## src/rtl/apci_pci_pkg.sv

```systemverilog
// Shared types and constants for the AmigaPCI backplane arbiter.
// PARK state exists only when PCI_PARK_ON_HOST_EN is defined.
package apci_pci_pkg;

  localparam int unsigned HOST_MASTER = 0;

  // PCI control lines are active low
  localparam logic ASSERTED_N   = 1'b0;
  localparam logic DEASSERTED_N = 1'b1;

`ifdef PCI_PARK_ON_HOST_EN
  typedef enum logic [2:0] {IDLE, GRANT, BUSY, TURN, PARK} arb_state_t;
`else
  typedef enum logic [1:0] {IDLE, GRANT, BUSY, TURN} arb_state_t;
`endif

endpackage

```

## src/rtl/rr_priority_select.sv

```systemverilog
// Round-robin request picker: scans ptr+1, ptr+2, ... with wrap, ptr itself last.
module rr_priority_select #(
  parameter int unsigned NUM_MASTERS = 4,
  localparam int unsigned OW = $clog2(NUM_MASTERS)
) (
  input  logic [NUM_MASTERS-1:0] req,
  input  logic [OW-1:0]          ptr,
  output logic [OW-1:0]          winner,
  output logic                   any_req
);

  logic [OW-1:0] idx;

  always_comb begin
    winner  = '0;
    any_req = 1'b0;
    idx     = '0;
    for (int unsigned i = 1; i <= NUM_MASTERS; i++) begin
      idx = OW'((32'(ptr) + i) % NUM_MASTERS);
      if (!any_req && req[idx]) begin
        winner  = idx;
        any_req = 1'b1;
      end
    end
  end

endmodule

```

## src/rtl/pci_bus_arbiter.sv

```systemverilog
// Round-robin PCI REQ#/GNT# arbiter with bus-idle tracking, turnaround and grant timeout.
// Define PCI_PARK_ON_HOST_EN to park an idle bus on the bridge host master.
module pci_bus_arbiter
  import apci_pci_pkg::*;
#(
  parameter int unsigned NUM_MASTERS = 4,
  parameter int unsigned GNT_TIMEOUT = 16,
  localparam int unsigned OW = $clog2(NUM_MASTERS)
) (
  input  logic                   CLK33,
  input  logic                   RESET,
  input  logic [NUM_MASTERS-1:0] REQn,
  input  logic                   FRAMEn,
  input  logic                   IRDYn,
  output logic [NUM_MASTERS-1:0] GNTn,
  output logic [OW-1:0]          BUS_OWNER,
  output logic                   BUS_IDLE,
  output logic                   TIMEOUT_STB
);

  localparam int unsigned CW = $clog2(GNT_TIMEOUT);
  localparam logic [CW-1:0] CNT_MAX = CW'(GNT_TIMEOUT - 1);
  localparam logic [OW-1:0] HOST_IDX = OW'(HOST_MASTER);

  arb_state_t             state_q, state_d;
  logic [NUM_MASTERS-1:0] gnt_n_q, gnt_n_d;
  logic [OW-1:0]          owner_q, owner_d;
  logic [OW-1:0]          ptr_q, ptr_d;
  logic [CW-1:0]          cnt_q, cnt_d;
  logic                   bus_idle_q;
  logic                   tstb_q, tstb_d;

  logic [NUM_MASTERS-1:0] req, req_other;
  logic [OW-1:0]          sel_ptr, winner;
  logic                   any_req, bus_idle, take;

  assign req      = ~REQn;
  assign bus_idle = (FRAMEn == DEASSERTED_N) && (IRDYn == DEASSERTED_N);
  // TURN re-arbitrates from the outgoing owner so the next grant needs no extra IDLE clock
  assign sel_ptr  = (state_q == TURN) ? owner_q : ptr_q;

  always_comb begin
    req_other          = req;
    req_other[owner_q] = 1'b0;
  end

  rr_priority_select #(
    .NUM_MASTERS(NUM_MASTERS)
  ) u_sel (
    .req    (req),
    .ptr    (sel_ptr),
    .winner (winner),
    .any_req(any_req)
  );

  always_comb begin
    state_d = state_q;
    gnt_n_d = gnt_n_q;
    owner_d = owner_q;
    ptr_d   = ptr_q;
    cnt_d   = cnt_q;
    tstb_d  = 1'b0;
    take    = 1'b0;
    case (state_q)
      IDLE: begin
        gnt_n_d = '1;
        if (any_req && bus_idle) begin
          take = 1'b1;
`ifdef PCI_PARK_ON_HOST_EN
        end else if (!any_req) begin
          gnt_n_d[HOST_IDX] = ASSERTED_N;
          owner_d           = HOST_IDX;
          state_d           = PARK;
`endif
        end
      end
      GRANT: begin
        if (FRAMEn == ASSERTED_N) begin
          state_d = BUSY;
        end else if (REQn[owner_q] == DEASSERTED_N) begin
          gnt_n_d = '1;
          state_d = TURN;
        end else if (cnt_q == CNT_MAX) begin
          gnt_n_d = '1;
          tstb_d  = 1'b1;
          state_d = TURN;
        end else begin
          cnt_d = cnt_q + 1'b1;
        end
      end
      BUSY: begin
        // Revoke early so the current owner cannot chain another transaction
        if (|req_other) gnt_n_d = '1;
        if (bus_idle) begin
          if (gnt_n_q[owner_q] == ASSERTED_N && !(|req_other)) begin
            state_d = GRANT;
            cnt_d   = '0;
          end else begin
            gnt_n_d = '1;
            state_d = TURN;
          end
        end
      end
      TURN: begin
        gnt_n_d = '1;
        ptr_d   = owner_q;
        state_d = IDLE;
        if (any_req && bus_idle) take = 1'b1;
      end
`ifdef PCI_PARK_ON_HOST_EN
      PARK: begin
        if (FRAMEn == ASSERTED_N) begin
          state_d = BUSY;
        end else if (|req_other) begin
          gnt_n_d = '1;
          state_d = TURN;
        end else if (REQn[HOST_IDX] == ASSERTED_N) begin
          state_d = GRANT;
          cnt_d   = '0;
        end
      end
`endif
      default: begin
        gnt_n_d = '1;
        state_d = IDLE;
      end
    endcase
    if (take) begin
      gnt_n_d         = '1;
      gnt_n_d[winner] = ASSERTED_N;
      owner_d         = winner;
      cnt_d           = '0;
      state_d         = GRANT;
    end
  end

  always_ff @(posedge CLK33) begin
    if (RESET) begin
      state_q    <= IDLE;
      gnt_n_q    <= '1;
      owner_q    <= HOST_IDX;
      ptr_q      <= '0;
      cnt_q      <= '0;
      bus_idle_q <= 1'b0;
      tstb_q     <= 1'b0;
    end else begin
      state_q    <= state_d;
      gnt_n_q    <= gnt_n_d;
      owner_q    <= owner_d;
      ptr_q      <= ptr_d;
      cnt_q      <= cnt_d;
      bus_idle_q <= bus_idle;
      tstb_q     <= tstb_d;
    end
  end

  assign GNTn        = gnt_n_q;
  assign BUS_OWNER   = owner_q;
  assign BUS_IDLE    = bus_idle_q;
  assign TIMEOUT_STB = tstb_q;

endmodule
```

## config.mk

```make
export PLATFORM = asap7
export DESIGN_NAME = pci_bus_arbiter
export DESIGN_NICKNAME = d
export VERILOG_FILES = /design/src/rtl/apci_pci_pkg.sv /design/src/rtl/rr_priority_select.sv /design/src/rtl/pci_bus_arbiter.sv
export SDC_FILE = /design/constraint.sdc
export NUM_CORES = 1
export LEC_CHECK = 0
export ABC_AREA = 1
export ABC_CLOCK_PERIOD_IN_PS = 510
export BUFFER_PORTS_ARGS = -buffer_cell BUFx2_ASAP7_75t_R
export CAP_MARGIN = 0
export CORE_ASPECT_RATIO = 0.75
export CORE_UTILIZATION = 49
export CORNER = BC
export CTS_BUF_LIST = BUFx2_ASAP7_75t_R BUFx4_ASAP7_75t_R BUFx8_ASAP7_75t_R
export DETAILED_ROUTE_END_ITERATION = 12
export PLACE_DENSITY = 0.7
export SKIP_CTS_REPAIR_TIMING = 1
export SLEW_MARGIN = 20
export SYNTH_ARGS = -nofsm -noshare
export SYNTH_HDL_FRONTEND = slang
export SYNTH_SLANG_ARGS = --single-unit
```

## constraint.sdc

```tcl
# times in ps, capacitances in fF
create_clock -name CLK33 -period 510 [get_ports CLK33]
set_input_delay 127.5 -clock CLK33 [delete_from_list [all_inputs] [get_ports CLK33]]
set_output_delay 127.5 -clock CLK33 [all_outputs]
set_load 1 [all_outputs]
```

== Word-level counts from Yosys, hierarchy flattened ==
Index checks and enable logic that the tools add are counted.
Operators by class
  $add $sub $neg: 5
  order comparisons: 8
  eq/ne operators: 14
  mux-type cells: 49
  bitwise operators: 7
  reductions and logical operators: 24
Operators by type and width (count)
  two-way mux 4 bit: 12
  two-way mux 2 bit: 10
  < comparator 2 x 3 -> 1 bit (second input constant): 6
  two-way mux 1 bit: 16
  binary-select mux 1 bit (select 2 bit): 6
  inverter 4 bit: 3
  one-hot mux 4 bit (3 select lines): 1
  != test 2 bit (second input constant): 5
  logical AND 1 bit: 8
  != test 4 bit (second input constant): 2
  one-hot mux 4 bit (2 select lines): 1
  OR reduction 4 bit: 2
  != test 3 bit (second input constant): 2
  one-hot mux 2 bit (3 select lines): 1
  AND reduction 3 bit: 2
  AND reduction 6 bit: 1
  != test 5 bit (second input constant): 1
  adder 2 x 1 -> 2 bit (second input constant): 2
  adder 2 bit (second input constant): 2
  adder 4 x 1 -> 4 bit (second input constant): 1
  AND 4 bit: 1
  demux 1 bit (select 2 bit): 2
  equality test 2 bit (second input constant): 2
  equality test 4 bit (second input constant): 1
  10 further kinds: 17
Storage, ports and cells
  flip-flop bits (word level): 16
  output and inout port bits: 8
  logic and storage cells: 115

== Depth between registers and ports, before layout ==
Gate-level depths: netlist of run 1.
  depth in word-level cells: 21
  mapped depth: 14
  gate-level depth less buffers: 13

== Cells and area by module ==
Synthesis of run 1 repeated with hierarchy kept, for this count alone.
Second synthesis, totals
  cell total of the unflattened synthesis: 210
  area, all modules: 23.649 um^2
By module, submodules not included
  pci_bus_arbiter: times used 1, cells an instance 155, area each 18.196 um^2
  rr_priority_select: times used 1, cells an instance 55, area each 5.453 um^2

== Least setup slack after synthesis of run 1 ==
OpenSTA, ideal clock, no wires.
  path type: in2reg
  from: input port REQn[1]
  to: register gnt_n_q[0] (netlist: GNTn[0])
  data arrival time: 280.9 ps
  required time: 494.9 ps
  path slack: 214.0 ps
  stages on the path: 11
  buffers on the path: 0
  path through: AOI21x1 > NOR2x1 > INVx1 > NAND2x1 > NAND2x2 > NOR2x1 > AOI21x1 > NAND2x2 > INVx2 > NOR2x2 > NAND2x2
Between the ends
  longest elaborated chain between the ends: 19
Ends and longest elaborated chain
  start, declared: line pci_bus_arbiter.sv:12  | input logic [NUM_MASTERS-1:0] REQn,
  inverter 4 bit: line pci_bus_arbiter.sv:37  | assign req = ~REQn;
  binary-select mux 1 bit (select 2 bit): line rr_priority_select.sv:20  | if (!any_req && req[idx]) begin
  two-way mux 1 bit (implied by the code): line rr_priority_select.sv:20
  two-way mux 1 bit: line rr_priority_select.sv:20
  logical NOT 1 bit: line rr_priority_select.sv:20
  logical AND 1 bit: line rr_priority_select.sv:20
  two-way mux 1 bit: line rr_priority_select.sv:20
  logical NOT 1 bit: line rr_priority_select.sv:20
  (+3 left out)
  logical AND 1 bit: line rr_priority_select.sv:20
  two-way mux 2 bit: line rr_priority_select.sv:20
  < comparator 2 x 3 -> 1 bit (implied by the code) or >= comparator 2 x 1 -> 1 bit (tied branches): line pci_bus_arbiter.sv:130  | gnt_n_d[winner] = ASSERTED_N;
  logical AND 1 bit (implied by the code): line pci_bus_arbiter.sv:130
  two-way mux 1 bit (implied by the code): line pci_bus_arbiter.sv:130
  demux 1 bit (select 2 bit): line pci_bus_arbiter.sv:130
  inverter 4 bit (no line)
  two-way mux 4 bit: line pci_bus_arbiter.sv:128  | if (take) begin
  end signal, assigned: line pci_bus_arbiter.sv:148  | gnt_n_q <= gnt_n_d;
  end, declared: line pci_bus_arbiter.sv:26  | logic [NUM_MASTERS-1:0] gnt_n_q, gnt_n_d;
Several ways; a longest one is shown, not always the timed one. The select of a mux whose other input is x is not followed.
A chain may end at the register's enable or synchronous reset.

== Final worst setup path of run 1 ==
  from: register state_q[1]
  to: register gnt_n_q[0] (netlist: GNTn[0])
Between the ends
  longest elaborated chain between the ends: 21
Ends and longest elaborated chain
  start, declared: line pci_bus_arbiter.sv:25  | arb_state_t state_q, state_d;
  start signal, assigned: line pci_bus_arbiter.sv:147  | state_q <= state_d;
  equality test 2 bit: line pci_bus_arbiter.sv:40, pci_bus_arbiter.sv:64
  two-way mux 2 bit
  adder 2 x 1 -> 2 bit: line rr_priority_select.sv:19  | idx = OW'((32'(ptr) + i) % NUM_MASTERS);
  binary-select mux 1 bit (select 2 bit): line rr_priority_select.sv:20
  two-way mux 1 bit (implied by the code): line rr_priority_select.sv:20
  two-way mux 1 bit: line rr_priority_select.sv:20
  logical NOT 1 bit: line rr_priority_select.sv:20
  logical AND 1 bit: line rr_priority_select.sv:20
  (+5 left out)
  logical AND 1 bit: line rr_priority_select.sv:20
  two-way mux 2 bit: line rr_priority_select.sv:20
  < comparator 2 x 3 -> 1 bit (implied by the code) or >= comparator 2 x 1 -> 1 bit (tied branches): line pci_bus_arbiter.sv:130
  logical AND 1 bit (implied by the code): line pci_bus_arbiter.sv:130
  two-way mux 1 bit (implied by the code): line pci_bus_arbiter.sv:130
  demux 1 bit (select 2 bit): line pci_bus_arbiter.sv:130
  inverter 4 bit (no line)
  two-way mux 4 bit: line pci_bus_arbiter.sv:128
Several ways; a longest one is shown, not always the timed one. The select of a mux whose other input is x is not followed.

==> results.sh, run 1 <==
export IMPL_power_leakage_nw=14.7
export IMPL_htreeDepth=1
export IMPL_rows=21
export IMPL_ys_warn_count=1
export IMPL_start_util_pct=50.8
export IMPL_grt_pass1_vias=1431
export IMPL_drtIter0Drc=26
export IMPL_cp_common_cell="NAND2x2"
export IMPL_die_x_um=9.78
export IMPL_placed_area_um2=24.0
export IMPL_dp_hpwl_um=327
export IMPL_grt_usage_pct=6.49
export IMPL_cap_violations=0
export IMPL_ctsRootBufferMaster="BUFx2"
export IMPL_ys_seq_area_share_pct=21.0
export IMPL_io_pins=16
export IMPL_critPathRequiredTime_ps=534
export IMPL_die_h_um=7.84
export IMPL_timing_rr_end="GNTn[0]"
export IMPL_cts_tree="built"
export IMPL_holdPathEnd="GNTn[1]"
export IMPL_avgSynthCellArea_um2=0.110
export IMPL_ir_drop_mv=1.33
export IMPL_maxSlewViolCount=0
export IMPL_setup_viol=0
export IMPL_rrSetupSlack_ps=203
export IMPL_vias=1567
export IMPL_fill_cells=256
export IMPL_p_per_area_nw_per_um2=5700
export IMPL_post_route_min_period_ps=307
export IMPL_tns_ps=0
export IMPL_rsz0062_at_grt="false"
export IMPL_holdPathStages=3
export IMPL_synth_seq_cells=16
export IMPL_placed_cells=254
export IMPL_multi_input_area_um2=15.2
export IMPL_slowest_stage="DFFHQNx1"
export IMPL_syn_to_final_growth_pct=8.58
export IMPL_nets=225
export IMPL_routed_via_density=6.10
export IMPL_clk_latency_ps=32
export IMPL_grt_ovfl_total=0
export IMPL_fmax_mhz=3250
export IMPL_grt_pass1_wl_um=646
export IMPL_path_max_fanout=8
export IMPL_n_antenna_cell=0
export IMPL_cts_sinks=16
export IMPL_critPathTopFamily="simple AND/OR/NAND/NOR gates"
export IMPL_synth_area_um2=22.3
export IMPL_holdCritPathClass="flop to flop"
export IMPL_finClkSkew_ps=2.04
export IMPL_worstSetupPathType="flop to flop"
export IMPL_arrival_ps=331
export IMPL_wirelength_um=376
export IMPL_ant_nets=0
export IMPL_first_pass_iters=4
export IMPL_postLayoutCellArea_um2=24.2
export IMPL_synth_cells=202
export IMPL_wl_per_cell_um=1.46
export IMPL_synth_nets=210
export IMPL_gp_congestion=0.540
export IMPL_clk_pin_slew_worst_paths_ps=20
export IMPL_end_kind="flop"
export IMPL_cpPeakStageDelay_ps=62
export IMPL_crit_buf_inv=1
export IMPL_hp_start="GNTn[1]"
export IMPL_core_area_um2=43.8
export IMPL_fp_dieArea_um2=76.7
export IMPL_synth_cell_types=27
export IMPL_rr_worst_depth=10
export IMPL_crit_chain="OAI21x1 -> NAND2x2 -> XOR2x2 -> NAND2x1 -> AOI21x1 -> AOI21x1 -> NAND2x2 -> INVx2 -> NOR2x2 -> NAND2x2"
export IMPL_hold_violations=0
export IMPL_final_cells=257
export IMPL_status="finished, final reports clean"
export IMPL_drive_above_1_share_pct=23.3
export IMPL_drc=0
export IMPL_grt_max_degree=9
export IMPL_maxSlewHeadroom_pct=75.5
export IMPL_worst_pin_slew_ps=78.2
export IMPL_seq_area_um2=4.67
export IMPL_r2r_start="state_q[1]"
export IMPL_finalCritPeriodShare_pct=60.3
export IMPL_clk_path_buf_depth=2
export IMPL_cp_start_kind="flop"
export IMPL_io_buffers=15
export IMPL_cts_buffers=3
-- registers in the layout (all words and copies together), names as in the netlist --
signal	flops
state_q	2
TIMEOUT_STB	1
cnt_q	4
BUS_IDLE	1
GNTn	4
BUS_OWNER	2
ptr_q	2
-- through the flow --
stage          worst slack [ps]  hold WS [ps]  utilization, %  power, mW
2_1_floorplan               214          43.8               -      0.112
3_3_place_gp                187          45.2            54.7      0.117
3_5_place_dp                182          45.6            54.7      0.117
4_1_cts                     205          45.8            55.2      0.138
5_1_grt                     189          47.8            55.2      0.143
6_report                    203          46.1            55.2      0.138
-- cells in the final DEF, fill, tap and decap left out --
cell / count
AOI21x1: 25
AND2x2: 6
OA22x2: 1
DFFHQNx1: 16
AND2x4: 1
XOR2x2: 1
NOR2x2: 3
OR5x1: 1
XNOR2x2: 1
NAND2x2: 7
BUFx2: 18
INVx2: 4
OA21x2: 7
NAND2x1: 19
AND3x1: 8
NOR2x1: 25
AO22x1: 1
INVx1: 34
AOI22x1: 2
OAI21x1: 26
NAND3x1: 1
AO21x1: 6
OAI22x1: 1
INVx3: 1
-- cell usage after synthesis, drive strengths merged --
cell type   n  area share [%]
XNOR2       1            0.72
NAND2      26              12
AOI22       2             1.3
AND3        8             3.1
OA21        7             3.2
XOR2        1            0.72
DFFHQN     16              21
INV        39             8.1
NAND3       1            0.72
BUF         5             2.8
AO21        6             2.4
OR5         1            0.52
NOR2       28              12
OAI21      26              14
AO22        1            0.59
OAI22       1            0.65
AND2        7             3.0
AOI21      25              13
OA22        1            0.65
-- area by class of cell --
cell class              count  area share [%]
flip-flops and latches     16            19.3
inverters                  39            7.42
well taps                  42            5.07
multi-input cells         142            62.8
repair buffers             15            4.52
clock buffers               3           0.905
-- logic make-up (layout without fill, tap and decap cells) --
kind of cell,after synthesis,after routing,synth area share (%)
AO/OA/AOI/OAI,69,69,35.5
XOR/XNOR,2,2,1.44
buffers and inverters,44,57,10.9
flip-flops,16,16,21.0
AND/OR/NAND/NOR,71,71,31.2
-- tightest hold or removal path: cells and delay by family, from the launching register on --
kind               cells  cell delay (ps)
DFF                    1               40
AOI/OAI and AO/OA      2               14
and+or+nand+nor        1                5
-- worst max path at each step --
stage	from	end	slack (ps)	cells after the start
6_report	state_q[1]	GNTn[0]	203	10
5_1_grt	state_q[1]	GNTn[0]	189	12
4_1_cts	state_q[1]	GNTn[0]	205	10
3_5_place_dp	REQn[1]	GNTn[0]	182	12
3_3_place_gp	REQn[1]	GNTn[0]	187	12
2_1_floorplan	REQn[1]	GNTn[0]	214	11
-- where the power goes --
part           internal [mW]  total, mW  leakage [nW]  switching [mW]
Sequential            0.0507     0.0548          2.48         0.00405
Combinational         0.0218     0.0606          12.1          0.0388
Clock                0.00804     0.0225         0.130          0.0145
-- layer usage --
metal / GRT usage [%] / routed length [µm] / vias to the layer above
M7: 0 / 0 / -
M2: 16.8 / 173 / 813
M1: - / - / 674
M6: 0 / 0 / 0
M3: 11.3 / 160 / 70
M5: 0.990 / 5 / 0
M4: 2.45 / 35 / 10
(Power assumes the default switching activity.)
==> run 2: changes to the inputs <==
--- a/config.mk
+++ b/config.mk
@@ -6,7 +6,7 @@
 export NUM_CORES = 1
 export LEC_CHECK = 0
 export ABC_AREA = 1
-export ABC_CLOCK_PERIOD_IN_PS = 510
+export ABC_CLOCK_PERIOD_IN_PS = 276
 export BUFFER_PORTS_ARGS = -buffer_cell BUFx2_ASAP7_75t_R
 export CAP_MARGIN = 0
 export CORE_ASPECT_RATIO = 0.75
@@ -14,7 +14,7 @@
 export CORNER = BC
 export CTS_BUF_LIST = BUFx2_ASAP7_75t_R BUFx4_ASAP7_75t_R BUFx8_ASAP7_75t_R
 export DETAILED_ROUTE_END_ITERATION = 12
-export PLACE_DENSITY = 0.7
+export PLACE_DENSITY = 0.72
 export SKIP_CTS_REPAIR_TIMING = 1
 export SLEW_MARGIN = 20
 export SYNTH_ARGS = -nofsm -noshare
==> constraint.sdc (replaced) <==
# times in ps, capacitances in fF
create_clock -name CLK33 -period 276 [get_ports CLK33]
set_input_delay 69 -clock CLK33 [delete_from_list [all_inputs] [get_ports CLK33]]
set_output_delay 69 -clock CLK33 [all_outputs]
set_load 1 [all_outputs]
==> results.sh, run 2 (same netlist as run 1, synthesis figures left out) <==
export IMPL_worst_pin_slew_ps=46.9
export IMPL_clk_latency_ps=34
export IMPL_timing_rr_end="BUS_OWNER[1]"
export IMPL_status="finished, final reports clean"
export IMPL_wl_per_cell_um=1.45
export IMPL_die_h_um=7.84
export IMPL_drive_above_1_share_pct=27.9
export IMPL_p_per_area_nw_per_um2=11100
export IMPL_end_kind="flop"
export IMPL_rrSetupSlack_ps=14
export IMPL_start_util_pct=50.8
export IMPL_syn_to_final_growth_pct=14.7
export IMPL_maxSlewHeadroom_pct=85.4
export IMPL_dp_hpwl_um=340
export IMPL_setup_viol=0
export IMPL_cts_tree="built"
export IMPL_tns_ps=0
export IMPL_grt_max_degree=10
export IMPL_ant_nets=0
export IMPL_mostFrequentLayoutCell="INVx1"
export IMPL_cts_sinks=16
export IMPL_drtIter0Drc=7
export IMPL_n_antenna_cell=0
export IMPL_final_cell_mix="34 x INVx1, 26 x OAI21x1, 25 x NOR2x1, 25 x AOI21x1, 19 x NAND2x1"
export IMPL_cap_violations=0
export IMPL_final_cells=271
export IMPL_fill_cells=260
export IMPL_die_x_um=9.78
export IMPL_wirelength_um=394
export IMPL_wl_m2_um=184
export IMPL_grt_usage_pct=6.84
export IMPL_drc=0
export IMPL_clk_path_buf_depth=2
export IMPL_fp_dieArea_um2=76.7
export IMPL_grt_pass1_vias=1495
export IMPL_hp_start="IRDYn"
export IMPL_maxSlewViolCount=0
export IMPL_wl_m4_um=46
export IMPL_ir_drop_mv=3.13
export IMPL_core_area_um2=43.8
export IMPL_path_max_fanout=5
export IMPL_finClkSkew_ps=2.48
export IMPL_grt_pass1_wl_um=665
export IMPL_rows=21
export IMPL_fmax_mhz=3820
export IMPL_htreeDepth=1
export IMPL_nets=238
export IMPL_cp_start_kind="flop"
export IMPL_hold_violations=0
export IMPL_holdCritPathClass="primary input to flop"
export IMPL_gp_congestion=0.532
export IMPL_io_pins=16
export IMPL_power_leakage_nw=16.4
export IMPL_ctsRootBufferMaster="BUFx2"
export IMPL_first_pass_iters=2
export IMPL_holdPathEnd="BUS_IDLE"
export IMPL_rsz0062_at_grt="false"
export IMPL_finalCritPeriodShare_pct=94.9
export IMPL_grt_ovfl_total=0
export IMPL_critPathRequiredTime_ps=298
export IMPL_placed_cells=267
export IMPL_clk_pin_slew_worst_paths_ps=21
export IMPL_vias=1686
export IMPL_r2r_start="state_q[1]"
export IMPL_io_buffers=15
export IMPL_post_route_min_period_ps=262
export IMPL_wl_m3_um=156
export IMPL_arrival_ps=284
export IMPL_worstSetupPathType="flop to flop"
export IMPL_routed_via_density=6.22
export IMPL_rr_worst_depth=13
export IMPL_cts_buffers=3
export IMPL_holdPathStages=2
## run 2: changes by cell type in the layout (fill, tap and decap cells not counted)
cell | previous run | this run
BUFx6f | 0 | 1
BUFx3 | 0 | 12
BUFx8 | 0 | 1
## run 2: worst max-delay path by stage
| stage | startpoint | to | depth (start not counted) |
|---|---|---|---|
| final | state_q[1] | BUS_OWNER[1] | 13 |
| after global routing | state_q[0] | cnt_q[0] | 13 |
| after CTS | state_q[1] | BUS_OWNER[1] | 12 |
| after detailed placement | state_q[0] | BUS_OWNER[1] | 13 |
| after global placement | state_q[0] | BUS_OWNER[1] | 13 |
| after floorplan | state_q[1] | GNTn[0] | 11 |
## run 2: cell type report
cell class | count | area, µm² | area share, %
tap | 42 | 1.22 | 4.79
timing repair buffer | 28 | 2.29 | 8.96
inverter | 39 | 1.79 | 7.02
clock buffer | 4 | 0.394 | 1.54
multi-input combinational | 142 | 15.2 | 59.4
sequential | 16 | 4.67 | 18.3
## run 2: report_power, final
part	total, mW	internal [mW]	switching [mW]
combinational	0.124	0.0475	0.0765
sequential	0.0983	0.0936	0.00476
clock	0.0607	0.0310	0.0298
## run 2: critical path, stage by stage, from the launching register on
cell and delay [ps]:
DFFHQNx1 53, BUFx3 23, OAI21x1 24, AOI21x1 14, NOR2x1 17, INVx1 12
NAND2x1 14, NAND2x2 10, NOR2x1 9, AOI21x1 19, BUFx3 22, NOR2x2 10
INVx3 11, OAI22x1 9
## run 2: layer usage
| metal | GRT usage [%] | vias up | part of all wire (%) |
|---|---|---|---|
| M3 | 11.2 | 96 | 40 |
| M4 | 2.45 | 10 | 12 |
| M1 | - | 701 | - |
| M6 | 0 | 0 | 0 |
| M7 | 0 | - | 0 |
| M5 | 1.63 | 0 | 1.8 |
| M2 | 18.2 | 879 | 47 |
## run 2: stage by stage
stage          setup WS (ps)  utilization (%)  hold slack, ps  cell area, µm²  total power, mW
2_1_floorplan           2.42                -            43.8            22.3            0.207
3_3_place_gp            15.0             57.4            44.9            25.2            0.226
3_5_place_dp            12.1             57.4            45.6            25.2            0.226
4_1_cts                 15.8             58.3            44.9            25.5            0.284
5_1_grt                 5.98             58.3            43.7            25.5            0.293
6_report                14.0             58.3            44.9            25.5            0.283
